==> src/rtl/c_ctrl.sv <==
// c_ctrl: unary-word decoder (normal or complimented form) feeding a 2-entry result queue,
// with saturating admitted/inadmissible word counters.
module c_ctrl #(
  parameter int W = 16,
  parameter int P_ADMIT_COMPLIMENT_EN = 1,
  parameter int P_DROP_INVALID = 0,
  localparam int CW = $clog2(W + 1),
  localparam int EW = CW + 2
) (
  input  logic          clk,
  input  logic          arst_n,
  input  logic          i_in_vld,
  input  logic [W-1:0]  i_in_x,
  output logic          o_in_rdy,
  output logic          o_out_vld,
  input  logic          i_out_rdy,
  output logic [CW-1:0] o_out_cnt,
  output logic          o_out_is_compliment,
  output logic          o_out_err,
  input  logic          i_clr_stats,
  output logic [15:0]   o_acc_cnt,
  output logic [15:0]   o_err_cnt
);
  typedef enum logic [1:0] {EMPTY = 2'd0, ONE = 2'd1, FULL = 2'd2} state_t;
  localparam logic [W-1:0] W_ONE = 1;
  state_t state, state_nx;
  logic comp, ok, in_t, out_t, enq;
  logic [W-1:0] y;
  logic [CW-1:0] pop;
  logic [EW-1:0] ent, q0, q1, q0_nx, q1_nx;
  assign comp = (P_ADMIT_COMPLIMENT_EN != 0) && i_in_x[W-1];
  // complimented words are inverted so both forms reduce to a 0^a 1^b check
  assign y = comp ? ~i_in_x : i_in_x;
  assign ok = (y & (y + W_ONE)) == '0;
  always_comb begin
    pop = '0;
    for (int i = 0; i < W; i++) pop = pop + CW'(y[i]);
  end
  assign ent = ok ? {1'b0, comp, pop} : {1'b1, 1'b0, {CW{1'b0}}};
  assign o_in_rdy = state != FULL;
  assign o_out_vld = state != EMPTY;
  assign {o_out_err, o_out_is_compliment, o_out_cnt} = q0;
  assign in_t = i_in_vld & o_in_rdy;
  assign out_t = o_out_vld & i_out_rdy;
  assign enq = in_t & (ok | (P_DROP_INVALID == 0));
  always_comb begin
    state_nx = state;
    q0_nx = q0;
    q1_nx = q1;
    case (state)
      EMPTY: if (enq) begin q0_nx = ent; state_nx = ONE; end
      ONE: begin
        if (enq && out_t) q0_nx = ent;
        else if (enq) begin q1_nx = ent; state_nx = FULL; end
        else if (out_t) state_nx = EMPTY;
      end
      FULL: if (out_t) begin q0_nx = q1; state_nx = ONE; end
      default: state_nx = EMPTY;
    endcase
  end
  always_ff @(posedge clk or negedge arst_n)
    if (!arst_n) begin
      state <= EMPTY;
      q0 <= '0;
      q1 <= '0;
    end else begin
      state <= state_nx;
      q0 <= q0_nx;
      q1 <= q1_nx;
    end
  always_ff @(posedge clk or negedge arst_n)
    if (!arst_n) begin
      o_acc_cnt <= '0;
      o_err_cnt <= '0;
    end else if (i_clr_stats) begin
      o_acc_cnt <= '0;
      o_err_cnt <= '0;
    end else if (in_t) begin
      o_acc_cnt <= o_acc_cnt + 16'(ok && o_acc_cnt != 16'hFFFF);
      o_err_cnt <= o_err_cnt + 16'(!ok && o_err_cnt != 16'hFFFF);
    end
endmodule

==> config.mk <==
export PLATFORM = ihp-sg13g2
export DESIGN_NAME = c_ctrl
export DESIGN_NICKNAME = d
export VERILOG_FILES = /design/src/rtl/c_ctrl.sv
export SDC_FILE = /design/constraint.sdc
export NUM_CORES = 1
export LEC_CHECK = 0
export ABC_CLOCK_PERIOD_IN_PS = 2520
export BUFFER_PORTS_ARGS = -buffer_cell sg13g2_buf_4
export CORE_AREA = 22 22 147 162
export DETAILED_ROUTE_END_ITERATION = 16
export DIE_AREA = 0 0 169 184
export GPL_TIMING_DRIVEN = 1
export PLACE_DENSITY_LB_ADDON = 0.2
export SYNTH_ARGS = -nofsm -noshare
export SYNTH_HDL_FRONTEND = slang
export SYNTH_SLANG_ARGS = --single-unit
==> constraint.sdc <==
create_clock -name clk -period 2.52 [get_ports clk]
set_input_delay 0.126 -clock clk [delete_from_list [all_inputs] [get_ports clk]]
set_output_delay 0.126 -clock clk [all_outputs]
set_load 0.02 [all_outputs]
==> ihp-sg13g2_excerpts/config.mk <==
# Excerpt of ihp-sg13g2/config.mk
# The design's config.mk overrides what is set with ?=.
export DONT_USE_CELLS += \
sg13g2_lgcp_1 \
sg13g2_sighold \
sg13g2_slgcp_1 \
sg13g2_dfrbp_2
export MIN_ROUTING_LAYER    ?= Metal2
export MAX_ROUTING_LAYER    ?= Metal5
==> ihp-sg13g2_excerpts/tech.lef <==
# Excerpt of ihp-sg13g2/lef/sg13g2_tech.lef
LAYER Metal1
  TYPE ROUTING ;
  DIRECTION HORIZONTAL ;
  PITCH 0.42 ;
  WIDTH 0.16 ;
END Metal1
LAYER Metal2
  TYPE ROUTING ;
  DIRECTION VERTICAL ;
  PITCH 0.48 ;
  WIDTH 0.20 ;
END Metal2
LAYER Metal3
  TYPE ROUTING ;
  DIRECTION HORIZONTAL ;
  PITCH 0.42 ;
  WIDTH 0.20 ;
END Metal3
LAYER Metal4
  TYPE ROUTING ;
  DIRECTION VERTICAL ;
  PITCH 0.48 ;
  WIDTH 0.20 ;
END Metal4
LAYER Metal5
  TYPE ROUTING ;
  DIRECTION HORIZONTAL ;
  PITCH 0.42 ;
  WIDTH 0.20 ;
END Metal5
# Excerpt of ihp-sg13g2/lef/sg13g2_stdcell.lef
SITE CoreSite
  CLASS CORE ;
  SIZE 0.48 BY 3.78 ;
END CoreSite
==> ihp-sg13g2_excerpts/setRC.tcl <==
# Excerpt of ihp-sg13g2/setRC.tcl
# kohm/um and pF/um, for estimates until the routed wires are extracted.
set_layer_rc -layer Metal2 -resistance 2.53519E-03 -capacitance 1.69121E-04
set_layer_rc -layer Metal3 -resistance 1.54329E-03 -capacitance 1.82832E-04
set_layer_rc -layer Metal4 -resistance 6.31424E-04 -capacitance 1.66454E-04
set_layer_rc -layer Metal5 -resistance 6.84051E-04 -capacitance 8.57431E-05
set_wire_rc -signal -resistance 2.07259E-03 -capacitance 1.73072E-04
set_wire_rc -clock -resistance 2.48603E-03 -capacitance 1.44812E-04
==> ihp-sg13g2_excerpts/cells.lib <==
/* Excerpt of the cell library that the flow read, with its values unchanged. Cells: for some kinds
   of gate, the type with the most total area after synthesis (run 1). Some cells of the worst setup
   path after synthesis (run 1) are included. Delay tables are given for some arcs of that path. The
   other tables are samples, cut to their first index points. Other cells, attributes and tables are
   omitted. */
/* ihp-sg13g2/lib/sg13g2_stdcell_typ_1p20V_25C.lib */
library (sg13g2_stdcell_typ_1p20V_25C) {
  delay_model : table_lookup;
  capacitive_load_unit (1,pf);
  leakage_power_unit : "1pW";
  time_unit : "1ns";
  voltage_unit : "1V";
  nom_temperature : 25;
  nom_voltage : 1.2;
  operating_conditions (sg13g2_stdcell_typ_1p20V_25C) {
    process : 1;
    temperature : 25;
    voltage : 1.2;
  }
  power_lut_template (POWER_7x7ds1) {
    variable_1 : input_transition_time;
    variable_2 : total_output_net_capacitance;
  }
  lu_table_template (TIMING_DELAY_7x7ds1) {
    variable_1 : input_net_transition;
    variable_2 : total_output_net_capacitance;
  }
  power_lut_template (passive_POWER_7x1ds1) {
    variable_1 : input_transition_time;
  }
  cell (sg13g2_buf_8) {
    area : 23.5872;
    pin (X) {
      direction : "output";
      function : "A";
      timing () {
        related_pin : "A";
        timing_sense : positive_unate;
        timing_type : combinational;
        cell_fall (TIMING_DELAY_7x7ds1) {
          index_1 ("0.0186, 0.0966, 0.174, 0.3294, 0.6408, 1.263, 2.5074");
          index_2 ("0.001, 0.1872, 0.312, 0.5184, 0.864, 1.44, 2.4");
          values ( \
            "0.0630408, 0.128584, 0.164302, 0.222447, 0.319423, 0.480942, 0.749679", \
            "0.100198, 0.166951, 0.202729, 0.260967, 0.357986, 0.519298, 0.787991", \
            "0.124937, 0.193854, 0.229647, 0.287936, 0.384826, 0.546217, 0.814808", \
            "0.160674, 0.234479, 0.270332, 0.328381, 0.425315, 0.58644, 0.855168", \
            "0.209615, 0.292884, 0.329405, 0.386781, 0.483137, 0.643491, 0.912004", \
            "0.270826, 0.368124, 0.405768, 0.465241, 0.5607, 0.720198, 0.98756", \
            "0.347584, 0.465706, 0.509064, 0.569767, 0.666411, 0.82741, 1.09411" \
          );
        }
      }
    }
    pin (A) {
      direction : "input";
      capacitance : 0.00856578;
      rise_capacitance : 0.00870885;
      fall_capacitance : 0.00842272;
    }
  }
  cell (sg13g2_dfrbpq_1) {
    area : 48.9888;
    cell_leakage_power : 510.516;
    pin (Q) {
      direction : "output";
      function : "IQ";
    }
    pin (CLK) {
      direction : "input";
      capacitance : 0.00276968;
      rise_capacitance : 0.00296935;
      fall_capacitance : 0.00253673;
      internal_power () {
        rise_power (passive_POWER_7x1ds1) {
          index_1 ("0.0186, 0.0966, 0.174");
          values ( \
            "0.0110468, 0.0106605, 0.0106869" \
          );
        }
      }
    }
    pin (D) {
      direction : "input";
      capacitance : 0.00141962;
      rise_capacitance : 0.00140953;
      fall_capacitance : 0.00142972;
    }
    pin (RESET_B) {
      direction : "input";
      capacitance : 0.00508666;
      rise_capacitance : 0.00509659;
      fall_capacitance : 0.00507838;
    }
    ff (IQ,IQN) {
      clear : "RESET_B'";
      clocked_on : "CLK";
      next_state : "D";
    }
  }
  cell (sg13g2_nand2_1) {
    area : 7.2576;
    cell_leakage_power : 81.2456;
    pin (Y) {
      direction : "output";
      function : "!(A*B)";
    }
    pin (A) {
      direction : "input";
      capacitance : 0.00288593;
      rise_capacitance : 0.00292764;
      fall_capacitance : 0.00284422;
    }
    pin (B) {
      direction : "input";
      capacitance : 0.00297812;
      rise_capacitance : 0.00309603;
      fall_capacitance : 0.0028602;
    }
  }
  cell (sg13g2_nor2_1) {
    area : 7.2576;
    cell_leakage_power : 82.9235;
    pin (Y) {
      direction : "output";
      function : "!(A+B)";
    }
    pin (A) {
      direction : "input";
      capacitance : 0.00304068;
      rise_capacitance : 0.00301218;
      fall_capacitance : 0.00306918;
    }
    pin (B) {
      direction : "input";
      capacitance : 0.00291906;
      rise_capacitance : 0.00299277;
      fall_capacitance : 0.00284534;
    }
  }
  cell (sg13g2_nor4_1) {
    area : 10.8864;
    pin (Y) {
      direction : "output";
      function : "!(A+B+C+D)";
      timing () {
        related_pin : "B";
        timing_sense : negative_unate;
        timing_type : combinational;
        cell_rise (TIMING_DELAY_7x7ds1) {
          index_1 ("0.0186, 0.0966, 0.174, 0.3294, 0.6408, 1.263, 2.5074");
          index_2 ("0.001, 0.0234, 0.039, 0.0648, 0.108, 0.18, 0.3");
          values ( \
            "0.110973, 0.377816, 0.561058, 0.863887, 1.37066, 2.21586, 3.62286", \
            "0.136035, 0.404107, 0.587948, 0.891238, 1.39861, 2.24406, 3.65119", \
            "0.152795, 0.425111, 0.609337, 0.912966, 1.42021, 2.26533, 3.6744", \
            "0.176436, 0.465207, 0.650311, 0.954239, 1.46609, 2.30749, 3.71512", \
            "0.20601, 0.536736, 0.730395, 1.03846, 1.54689, 2.39279, 3.80151", \
            "0.242056, 0.649116, 0.865109, 1.19216, 1.71385, 2.56176, 3.97013", \
            "0.303205, 0.820733, 1.07775, 1.44935, 2.01475, 2.89457, 4.31428" \
          );
        }
      }
    }
    pin (A) {
      direction : "input";
      capacitance : 0.00298675;
      rise_capacitance : 0.0029524;
      fall_capacitance : 0.00302109;
    }
    pin (B) {
      direction : "input";
      capacitance : 0.003003;
      rise_capacitance : 0.00299387;
      fall_capacitance : 0.00301212;
    }
    pin (C) {
      direction : "input";
      capacitance : 0.00297233;
      rise_capacitance : 0.00298617;
      fall_capacitance : 0.00295848;
    }
    pin (D) {
      direction : "input";
      capacitance : 0.00283259;
      rise_capacitance : 0.00292446;
      fall_capacitance : 0.00274073;
    }
  }
  cell (sg13g2_o21ai_1) {
    area : 9.072;
    cell_leakage_power : 126.64;
    pin (Y) {
      direction : "output";
      function : "!((A1+A2)*B1)";
    }
    pin (A1) {
      direction : "input";
      capacitance : 0.00337155;
      rise_capacitance : 0.00346418;
      fall_capacitance : 0.00327892;
    }
    pin (A2) {
      direction : "input";
      capacitance : 0.0033406;
      rise_capacitance : 0.00352754;
      fall_capacitance : 0.00315366;
    }
    pin (B1) {
      direction : "input";
      capacitance : 0.00320963;
      rise_capacitance : 0.00329962;
      fall_capacitance : 0.00311964;
    }
  }
  cell (sg13g2_xnor2_1) {
    area : 14.5152;
    cell_leakage_power : 194.767;
    pin (Y) {
      direction : "output";
      function : "!(A^B)";
      internal_power () {
        related_pin : "B";
        rise_power (POWER_7x7ds1) {
          index_1 ("0.0186, 0.0966");
          index_2 ("0.001, 0.0234");
          values ( \
            "0.00795466, 0.0079216", \
            "0.00761747, 0.00777512" \
          );
        }
      }
    }
    pin (A) {
      direction : "input";
      capacitance : 0.00562179;
      rise_capacitance : 0.00565498;
      fall_capacitance : 0.0055886;
    }
    pin (B) {
      direction : "input";
      capacitance : 0.00508831;
      rise_capacitance : 0.00510961;
      fall_capacitance : 0.00506701;
    }
  }
}
# == After elaboration in Yosys (flattened, before gate mapping) ==
# Index checks and enable logic that the tools add are counted.
# word_totals
mem_count,0
ramBits,0
rom_bits,0
ff_bits,48
output_inout_bits,41
latch_bits,0
elab_cells,66
# classes
n_mux,16
n_shift,0
mul,0
bitwise,5
eq_ne,10
reduce_logical,12
n_lt_le_gt_ge,0
n_addsub,18
div,0
# ops
operator,n
$mux W16,5
$add A5 B1 Y5,11
$add A16 B1 Y16,2
$ne A16 B16 Y1 const B,2
$mux W7,4
$pmux W7 S3,1
$add A16 B1 Y16 const B,1
$and A16 B16 Y16,1
$logic_not A16 Y1,1
$not A16 Y16,1
$mux W2,5
$ne A2 B2 Y1 const B,5
$reduce_and A4 Y1,2
$pmux W2 S3,1
$add A4 B1 Y5,1
$add A3 B1 Y4,1
$reduce_bool A2 Y1,2
$add A2 B1 Y3,1
$logic_and A1 B1 Y1,3
$ne A3 B3 Y1 const B,1
$reduce_and A3 Y1,1
$reduce_bool A3 Y1,1
$add A1 B1 Y2,1
$and A1 B1 Y1,2
5 further kinds,5

# == Logic depth before layout (Yosys ltp) ==
# Gate-level depths: netlist (run 1).
# logic_depth
ltp_word,20
depth_mapped,15
mapped_depth_nobuf,12

# == Least setup slack after synthesis (run 1) ==
# No wires, ideal clock.
# synth_timing
path_kind,input -> register
from,in i_in_x[5]
to,reg q0[3]
slack_ns,0.365
t_arrival_ns,2.033
n_path_buf,1
required_time_ns,2.398
stages,13
setup_ns,0.122
path_cell_list,buf_8 > xnor2_1 > xnor2_1 > nor4_1 > or4_1 > nor4_1 > xnor2_1 > xnor2_1 > a21oi_2 > o21ai_1 > a22oi_1 > a21o_1 > mux2_1
# synth_between
elab_chain_len,16
word_cells_on_any_way,20
# synth_lines
item,line_no,source
from (decl),13,"input logic [W-1:0] i_in_x,"
$not A16 Y16,33,assign y = comp ? ~i_in_x : i_in_x;
$mux W16 (*),33,
$add A5 B1 Y5 (11 in series),37,for (int i = 0; i < W; i++) pop = pop + CW'(y[i]);
$mux W7 (*),39,"assign ent = ok ? {1'b0, comp, pop} : {1'b1, 1'b0, {CW{1'b0}}};"
"$mux W7, on equally long branches","53, 51",
$pmux W7 S3 (*),50,case (state)
to (signal assigned),68,q0 <= q0_nx;
to (decl),30,"logic [EW-1:0] ent, q0, q1, q0_nx, q1_nx;"
# Every way passes the cells marked *; elsewhere a longest branch is shown, timed or not. The select of a mux whose other input is x is not followed.
# A chain may end at the register's enable or synchronous reset.

# == Worst setup path in the final report (run 1) ==
# layout_timing
from,in i_in_x[5]
to,reg q0[2]
# The elaborated chain is that of the path after synthesis.

# == Cells and area after synthesis (run 1), for the excerpt's cell types ==
# synth_cell_usage
cell_type,n,area_um2
dfrbpq_1,47,2302.5
xnor2_1,28,406.4
nor2_1,52,377.4
nand2_1,35,254.0
o21ai_1,28,254.0
nor4_1,5,54.4
buf_8,2,47.2
types not in the excerpt (24),207,2129.8
total,404,5825.8

# == Cell delays on the worst setup path before layout (run 1) ==
# No wires, ideal clock.
# synth_launch
path_kind,input -> register
port_arrival_ns,0.1260
# synth_arcs
cell_type,pins,edges,input_transition_ns,load_pF,arc_delay_ns
buf_8,A to X,fall to fall,0.0000,0.0236,0.0621
xnor2_1,A to Y,fall to rise,0.0238,0.0161,0.1455
xnor2_1,B to Y,rise to rise,0.1613,0.0232,0.2437
nor4_1,D to Y,rise to fall,0.2286,0.0026,0.0782
or4_1,A to X,fall to fall,0.0560,0.0030,0.2067
nor4_1,B to Y,fall to rise,0.0422,0.0115,0.2438
xnor2_1,A to Y,rise to rise,0.2516,0.0051,0.1534
xnor2_1,B to Y,rise to rise,0.0968,0.0232,0.2153
a21oi_2,A1 to Y,rise to fall,0.2372,0.0033,0.0974
o21ai_1,A1 to Y,fall to rise,0.0650,0.0032,0.0992
a22oi_1,B1 to Y,rise to fall,0.0730,0.0164,0.1267
a21o_1,A1 to X,fall to fall,0.1202,0.0027,0.1331
mux2_1,A0 to X,fall to fall,0.0273,0.0014,0.1021
# synth_capture
t_arrival_ns,2.0332
required_time_ns,2.3979
slack_ns,0.3646

==> out/results.ini, run 1 <==
[run_status]
status=finished clean

[yosys]
synth_comb_area_leader=simple AND/OR/NAND/NOR gates
synth-compound-area-share_pct=11.9
synth_area_per_cell_sq_um=14.4
synth.most_common_cell=nor2_1
syn_nets=425
synth_cell_types=31
ys_seq_area_share_pct=39.5
synthXorXnorAreaFrac_pct=13.5
synth_simple_gate_area_share_pct=26.7
synth_top_area_share_pct=39.5
netlist_area_sq_um=5830
ys_ff_latch=47
synth_mux_area_share_pct=2.21
synth_largest_area_cell=dfrbpq_1
synthTopCellsByArea=dfrbpq_1 (40%), xnor2_1 (7.0%), nor2_1 (6.5%)
synth_cells=404
yosysWarnings=1
yosys-top-cells-count=nor2_1 (52), dfrbpq_1 (47), nand2_1 (35), o21ai_1 (28), xnor2_1 (28)
ys.flop_type=dfrbpq_1

[pwr]
max-vdd-ir-drop_mv=5.54
p_leak_nw=670
powerDensity_nw_per_um2=259

[layout]
area_growth_pct=16.3
nets=492
postLayoutCoreUtil_pct=39.9
fillCellCount=1079
fin_cells=470
drive_above_1_share_pct=15.7
n_antenna_cell=0

[cts]
cts.sinks=47
cts_root_buffer=buf_4
clock_latency_ps=230
cts_tree=done
cts.repair.resized=0
ctsHoldBuffers=0
clk_pin_slew_worst_paths_ps=50
clockBufferDepth=2
numCtsBuffers=9
htreeDepth=3
cts_setup_buffers=0

[sta]
tns_ps=0
max_freq_mhz=451
worst_pin_slew_ps=506
setup_violations=0
finalClockSkew_ps=3.54
fin_crit_ps=2220
period_share_pct=88.1
drv_fanout=0
whs_ps=66.8
slew_headroom_pct=79.8
slew_viol_final=0
finalHoldViolations=0
grt_setup_unrepaired=false

[place]
gp_congestion=0.501
hpwl_microns=9300
numPortBuffers=61
placed_cells=460

[global_routing]
grt_max_degree=9
grt_pass1_wl_microns=18300
grt_use_total_pct=5.07
gr-total-overflow=0
grt_pass1_vias=2768
antenna_found_initial=0

[route]
routed_wl_microns=11400
vias=2827
first_iter_violations=129
drt-pass1-iter-count=4
ant_nets=0
wl_per_cell_microns=24.3
viasPerCell=6.01
drc=0

[floorplan]
core_area_sq_um=17000
die_x_microns=169
die_area_sq_um=31100
die_y_microns=184
nWellTaps=0
ios=62
fp-row-count=36
initial_core_util_pct=34.3

[worst_setup_path]
crit_type=primary input to flip-flop
startpoint_type=primary input
path_cells=buf_4 > xnor2_1 > xnor2_1 > xnor2_1 > nor2_1 > nor4_2 > xnor2_1 > nand2_1 > nand3_1 > a22oi_1 > mux2_1 > a22oi_1
critPathCaptureType=flip-flop
path_max_fanout=7
worst_ep_required_time_ps=2620
cp.arrival_ps=2320
critical_path.slowest_cell=nor4_2
slowest_delay_ps=310
crit_top_cell=xnor2_1
ff2ff_path_depth=11

[flow_run]
maxCapViolCount=0

[hold_path]
min_path_type=primary input to flip-flop
hold_path_depth=2

-- critical path: cells and delay by family --
family | cells | cell delay [ps]
xor+xnor | 4 | 1040
simple gates | 4 | 580
compound gates | 2 | 280
mux | 1 | 210
buf+inv | 1 | 90
-- stage by stage --
step	total power, mW	instance area, sq um	setup WS (ps)
after floorplan	1.37	5830	365
after global placement	1.47	6640	153
after detailed placement	1.48	6640	71.0
after CTS	1.77	6770	309
after global routing	1.84	6770	40.5
final	1.75	6770	301
-- power breakdown --
group	switching [mW]	total, mW	internal [mW]
clock network	0.157	0.290	0.132
registers	0.0139	1.06	1.04
logic	0.231	0.406	0.175
total	0.402	1.75	1.35
-- registers in the layout (all words and copies together) (netlist names) --
| register | count |
|---|---|
| q0 | 7 |
| q1 | 6 |
| o_acc_cnt | 16 |
| state | 2 |
| o_err_cnt | 16 |
-- logic make-up after synthesis --
family | after synthesis
simple gates | 178
compound gates | 69
xor+xnor | 54
buf+inv | 49
flops | 47
mux | 7
-- final cells by class --
type,instances,area [sq um],area share [%]
multi-input cells,308,3160,46.7
flip-flops and latches,47,2300,34.0
repair buffers,87,1070,15.9
clock buffers,9,131,1.93
inverters,18,98.0,1.45
clock inverters,1,5.44,0.0803
-- metal layers --
layer / track usage, % / share of wire [%] / vias to the layer above / routed length (microns)
Metal2: 13.7 / 57 / 1274 / 6560
Metal3: 7.36 / 42 / 27 / 4750
Metal5: 0 / 0 / - / 0
Metal1: - / - / 1526 / -
Metal4: 0 / 0.94 / 0 / 107
-- layout by cell type (no fill, tap or decap), drive strengths merged, types with 7 or more instances in the layout --
master	Yosys	final
nand2b	7	7
o21ai	28	28
buf	31	96
nor2b	9	9
nand2	35	35
mux2	7	7
and2	18	18
xor2	26	26
nor2	52	52
a22oi	7	7
inv	18	19
dfrbpq	47	47
nand3	12	12
xnor2	28	28
a21oi	23	23
nand4	13	13
nor3	10	10
-- final timing paths --
| check | from | end | slack, ps |
|---|---|---|---|
| max | i_in_x[5] | q0[2] | 300 |
| min | i_out_rdy | state[1] | 70 |
| max reg2reg | state[1] | o_acc_cnt[8] | 750 |
| min reg2reg | q0[4] | q0[4] | 280 |
| max in group asynchronous | arst_n | o_acc_cnt[8] | 1680 |
| min in group asynchronous | arst_n | o_acc_cnt[15] | 300 |
No activity file was read; power rests on OpenSTA's default activity.
==> run 2: changes to the inputs <==
--- a/config.mk
+++ b/config.mk
@@ -5,7 +5,7 @@
 export SDC_FILE = /design/constraint.sdc
 export NUM_CORES = 1
 export LEC_CHECK = 0
-export ABC_CLOCK_PERIOD_IN_PS = 2520
+export ABC_CLOCK_PERIOD_IN_PS = 2400
 export BUFFER_PORTS_ARGS = -buffer_cell sg13g2_buf_4
 export CORE_AREA = 22 22 147 162
 export DETAILED_ROUTE_END_ITERATION = 16
==> constraint.sdc (replaced) <==
create_clock -name clk -period 2.4 [get_ports clk]
set_input_delay 0.12 -clock clk [delete_from_list [all_inputs] [get_ports clk]]
set_output_delay 0.12 -clock clk [all_outputs]
set_load 0.02 [all_outputs]
==> run 2 against run 1 <==
Against the previous run: routed wire length grew 0.95%; largest cell class unchanged; critical path type unchanged; worst setup slack gained 4.6 ps; via count shrank 0.85%; final area grew 0.21%; sequential share of layout area shrank 0.073 points; clock power grew 6%; clock-buffer cell count is the same.
==> out/results.ini, run 2 (same netlist as run 1, synthesis figures left out) <==
[floorplan]
ios=62
nWellTaps=0
die_area_sq_um=31100
core_area_sq_um=17000
die_y_microns=184
fp-row-count=36
initial_core_util_pct=34.3
die_x_microns=169

[place]
numPortBuffers=61
dpl_worst_slack_ps=63.5
placed_cells=462
placed_area_sq_um=6650
gp_congestion=0.501
hpwl_microns=9410

[worst_setup_path]
r2r_start=state[1]
cp_top_family=XOR/XNOR gates
crit_type=primary input to flip-flop
critPathCaptureType=flip-flop
crit_buf_inv=1
path_max_fanout=7
crit_top_cell=xnor2_1
slowest_delay_ps=310
cp.arrival_ps=2200
cp-startpoint=i_in_x[5]
critical_path.slowest_cell=nor4_2
path_cells=buf_4 > xnor2_1 > xnor2_1 > xnor2_1 > nor2_1 > nor4_2 > xnor2_1 > nor2b_1 > o21ai_1 > a22oi_1 > mux2_1 > a22oi_1
startpoint_type=primary input
worst_ep_required_time_ps=2500

[run_status]
status=finished clean

[layout]
fin_cells=472
drive_above_1_share_pct=15.7
fillCellCount=1093
final_common_cell=buf_4
area_growth_pct=16.5
n_antenna_cell=0
reg_top3=o_acc_cnt x16, o_err_cnt x16, q0 x7
final_cell_mix=buf_4 (70), nor2_1 (52), dfrbpq_1 (47)
post-route-cell-area_sq_um=6790
nets=494
postLayoutCoreUtil_pct=40.0

[route]
vias=2803
ant_nets=0
viasPerCell=5.94
first_iter_violations=123
drt-pass1-iter-count=4
routed_wl_microns=11500
drc=0
wl_per_cell_microns=24.4

[hold_path]
min-delay-start=i_clr_stats
min_path_type=primary input to flip-flop

[cts]
cts.sinks=47
cts_tree=done
clk_pin_slew_worst_paths_ps=40
clockBufferDepth=2
numCtsBuffers=9
ctsHoldBuffers=0
cts.repair.resized=0
cts_root_buffer=buf_4
clock_latency_ps=230
htreeDepth=3
cts_setup_buffers=0

[sta]
slew_viol_final=0
drv_fanout=0
finalClockSkew_ps=8.10
finalHoldViolations=0
grt_setup_unrepaired=false
max_freq_mhz=477
worst_pin_slew_ps=412
fin_crit_ps=2090
slew_headroom_pct=83.6
whs_ps=43.8
tns_ps=0
period_share_pct=87.3
fin_ws_ps=305
setup_violations=0

[global_routing]
grt_pass1_vias=2848
gr-total-overflow=0
grt_use_total_pct=5.07
grt_pass1_wl_microns=18400
grt_max_degree=9
antenna_found_initial=0

[flow_run]
maxCapViolCount=0

[pwr]
max-vdd-ir-drop_mv=3.58
powerDensity_nw_per_um2=272
totalPowerFinal_mw=1.85
p_leak_nw=666

-- run 2: cell count changes in the layout (fill, tap and decap cells not counted) --
cell / delta
buf_1: +2
-- run 2: report_power, final --
| part | internal [mW] | switching [mW] |
|---|---|---|
| sequential | 1.09 | 0.0144 |
| combinational | 0.188 | 0.243 |
| clock | 0.139 | 0.167 |
-- run 2: cell type report --
class                           instances  area [sq um]  area share [%]
Clock inverter                          1          5.44          0.0802
Timing Repair Buffer                   89          1090            16.0
Clock buffer                            9           131            1.92
Sequential cell                        47          2300            33.9
Inverter                               18          98.0            1.44
Multi-Input combinational cell        308          3160            46.6
-- run 2: worst register-to-register path, stage by stage, from the launching register on --
cell,delay (ps)
dfrbpq_1,190
inv_1,60
nor2_1,110
inv_1,170
nand2_1,140
nand2b_1,80
and3_1,190
nor2b_1,210
and3_2,210
nand3_1,100
xor2_1,110
nor2_1,60
-- run 2: per-layer routing --
| metal | routed length, microns | global-route usage, % | part of all wire, % | vias to the layer above |
|---|---|---|---|---|
| Metal1 | - | - | - | 1533 |
| Metal2 | 6630 | 13.7 | 58 | 1246 |
| Metal3 | 4790 | 7.35 | 41 | 24 |
| Metal4 | 115 | 0 | 1.0 | 0 |
| Metal5 | 0 | 0 | 0 | - |
-- run 2: final timing paths --
check	to	slack, ps	cells after the start
setup / recovery	q0[2]	310	12
hold / removal	o_acc_cnt[13]	40	2
setup reg to reg	o_acc_cnt[8]	650	11
hold reg to reg	q0[4]	280	1
max in group asynchronous	o_err_cnt[0]	1750	3
min in group asynchronous	o_err_cnt[10]	100	1
==> run 3: changes to the inputs <==
--- a/config.mk
+++ b/config.mk
@@ -7,9 +7,10 @@
 export LEC_CHECK = 0
 export ABC_CLOCK_PERIOD_IN_PS = 2400
 export BUFFER_PORTS_ARGS = -buffer_cell sg13g2_buf_4
-export CORE_AREA = 22 22 147 162
+export CAP_MARGIN = 10
+export CORE_AREA = 18 18 143 158
 export DETAILED_ROUTE_END_ITERATION = 16
-export DIE_AREA = 0 0 169 184
+export DIE_AREA = 0 0 161 176
 export GPL_TIMING_DRIVEN = 1
 export PLACE_DENSITY_LB_ADDON = 0.2
 export SYNTH_ARGS = -nofsm -noshare
==> run 3 against run 2 <==
Against the previous run: register-to-register slack got worse by 30 ps; sequential cell count did not move; routed wire length barely moved.
==> out/results.ini, run 3 (same netlist as run 1, synthesis figures left out) <==
[worst_setup_path]
critPathCaptureType=flip-flop
r2r_slack_ps=620
crit_type=primary input to flip-flop
startpoint_type=primary input
worst_ep_required_time_ps=2500
cp.arrival_ps=2220
cp-startpoint=i_in_x[5]
r2r_start=state[1]
path_max_fanout=7

[route]
vias=2826
ant_nets=0
drt-pass1-iter-count=4
wl_metal4_microns=183
viasPerCell=5.97
metal3WireLength_microns=4840
wl_per_cell_microns=24.4
wl_metal2_microns=6520
highest_layer=Metal4
drc=0
first_iter_violations=166
routed_wl_microns=11500

[sta]
drv_fanout=0
setup_violations=0
fin_ws_ps=279
slew_viol_final=0
fin_crit_ps=2120
finalHoldViolations=0
max_freq_mhz=472
period_share_pct=88.4
slew_headroom_pct=84.3
whs_ps=44.4
worst_pin_slew_ps=394
tns_ps=0
grt_setup_unrepaired=false
finalClockSkew_ps=6.90

[global_routing]
gr-total-overflow=0
grt_pass1_wl_microns=18700
antenna_found_initial=0
grt_use_total_pct=5.69
grt_pass1_vias=2854
grt_max_degree=9

[floorplan]
fp-row-count=36
die_x_microns=161
core_area_sq_um=16900
die_y_microns=176
initial_core_util_pct=34.4
die_area_sq_um=28300
ios=62
nWellTaps=0

[pwr]
powerDensity_nw_per_um2=273
max-vdd-ir-drop_mv=4.84
p_leak_nw=664
clkPwrFrac_pct=17.1
pwr-share-comb_pct=23.2
cell_internal_pwr_mw=1.42
p_seq_share_pct=59.7
power_switching_mw=0.435
sw_frac_of_total_pct=23.5

[layout]
final_common_cell=buf_4
drive_above_1_share_pct=15.6
reg_top3=o_acc_cnt x16, o_err_cnt x16, q0 x7
final_cell_mix=buf_4 (70), nor2_1 (52), dfrbpq_1 (47)
area_growth_pct=16.7
nets=495
n_antenna_cell=0
fillCellCount=1090

[cts]
cts_root_buffer=buf_4
htreeDepth=3
clockBufferDepth=2
cts_tree=done
cts.sinks=47
clock_latency_ps=230
numCtsBuffers=9
cts_setup_buffers=0
cts.repair.resized=0
clk_pin_slew_worst_paths_ps=50
ctsHoldBuffers=0

[place]
numPortBuffers=61
gp_congestion=0.486
dpl_worst_slack_ps=23.0
hpwl_microns=9250

[run_status]
status=finished clean

[hold_path]
min_path_type=primary input to flip-flop
min-delay-start=i_clr_stats

[flow_run]
maxCapViolCount=0

==> run 3: critical path, stage by stage <==
cell	delay (ps)
buf_4	90
xnor2_1	120
xnor2_1	270
xnor2_1	240
and3_1	150
nor4_2	290
xnor2_1	280
nand2_1	70
nand3_1	90
a22oi_1	200
mux2_1	210
a22oi_1	80
==> run 3: area by class of cell <==
class | instances | area [sq um] | share of cell area [%]
Clock buffer | 9 | 131 | 1.92
Clock inverter | 1 | 5.44 | 0.0801
Inverter | 18 | 98.0 | 1.44
Multi-Input combinational cell | 308 | 3160 | 46.6
Sequential cell | 47 | 2300 | 33.9
Timing Repair Buffer | 90 | 1100 | 16.1
==> run 3: power by group through the flow <==
stage | Clock (mW) | Sequential, mW | Combinational [mW]
after CTS | 0.327 | 1.11 | 0.434
final | 0.316 | 1.11 | 0.430
after global placement | 0 | 1.12 | 0.423
after detailed placement | 0 | 1.12 | 0.433
after floorplan | 0 | 1.13 | 0.306
after global routing | 0.352 | 1.11 | 0.481
==> run 3: layer usage <==
metal	GRT usage [%]	up-vias
Metal1	-	1535
Metal2	15.6	1247
Metal3	8.06	44
Metal4	0	0
Metal5	0	-
==> run 3: final timing paths <==
check / endpoint / cells after the start
hold / removal: o_acc_cnt[14] / 2
setup / recovery: q0[2] / 12
max in group asynchronous: q0[0] / 3
min in group asynchronous: o_err_cnt[6] / 1
setup reg to reg: o_acc_cnt[8] / 11
hold reg to reg: q0[4] / 1
==> run 3: metrics by stage <==
step	power (mW)	instance area (sq um)	cells	util (%)
CTS	1.87	6800	473	40.2
global route	1.94	6800	473	40.2
floorplan	1.43	5830	404	-
detailed placement	1.56	6660	463	39.4
finish	1.85	6800	473	40.2
global placement	1.54	6660	463	39.4
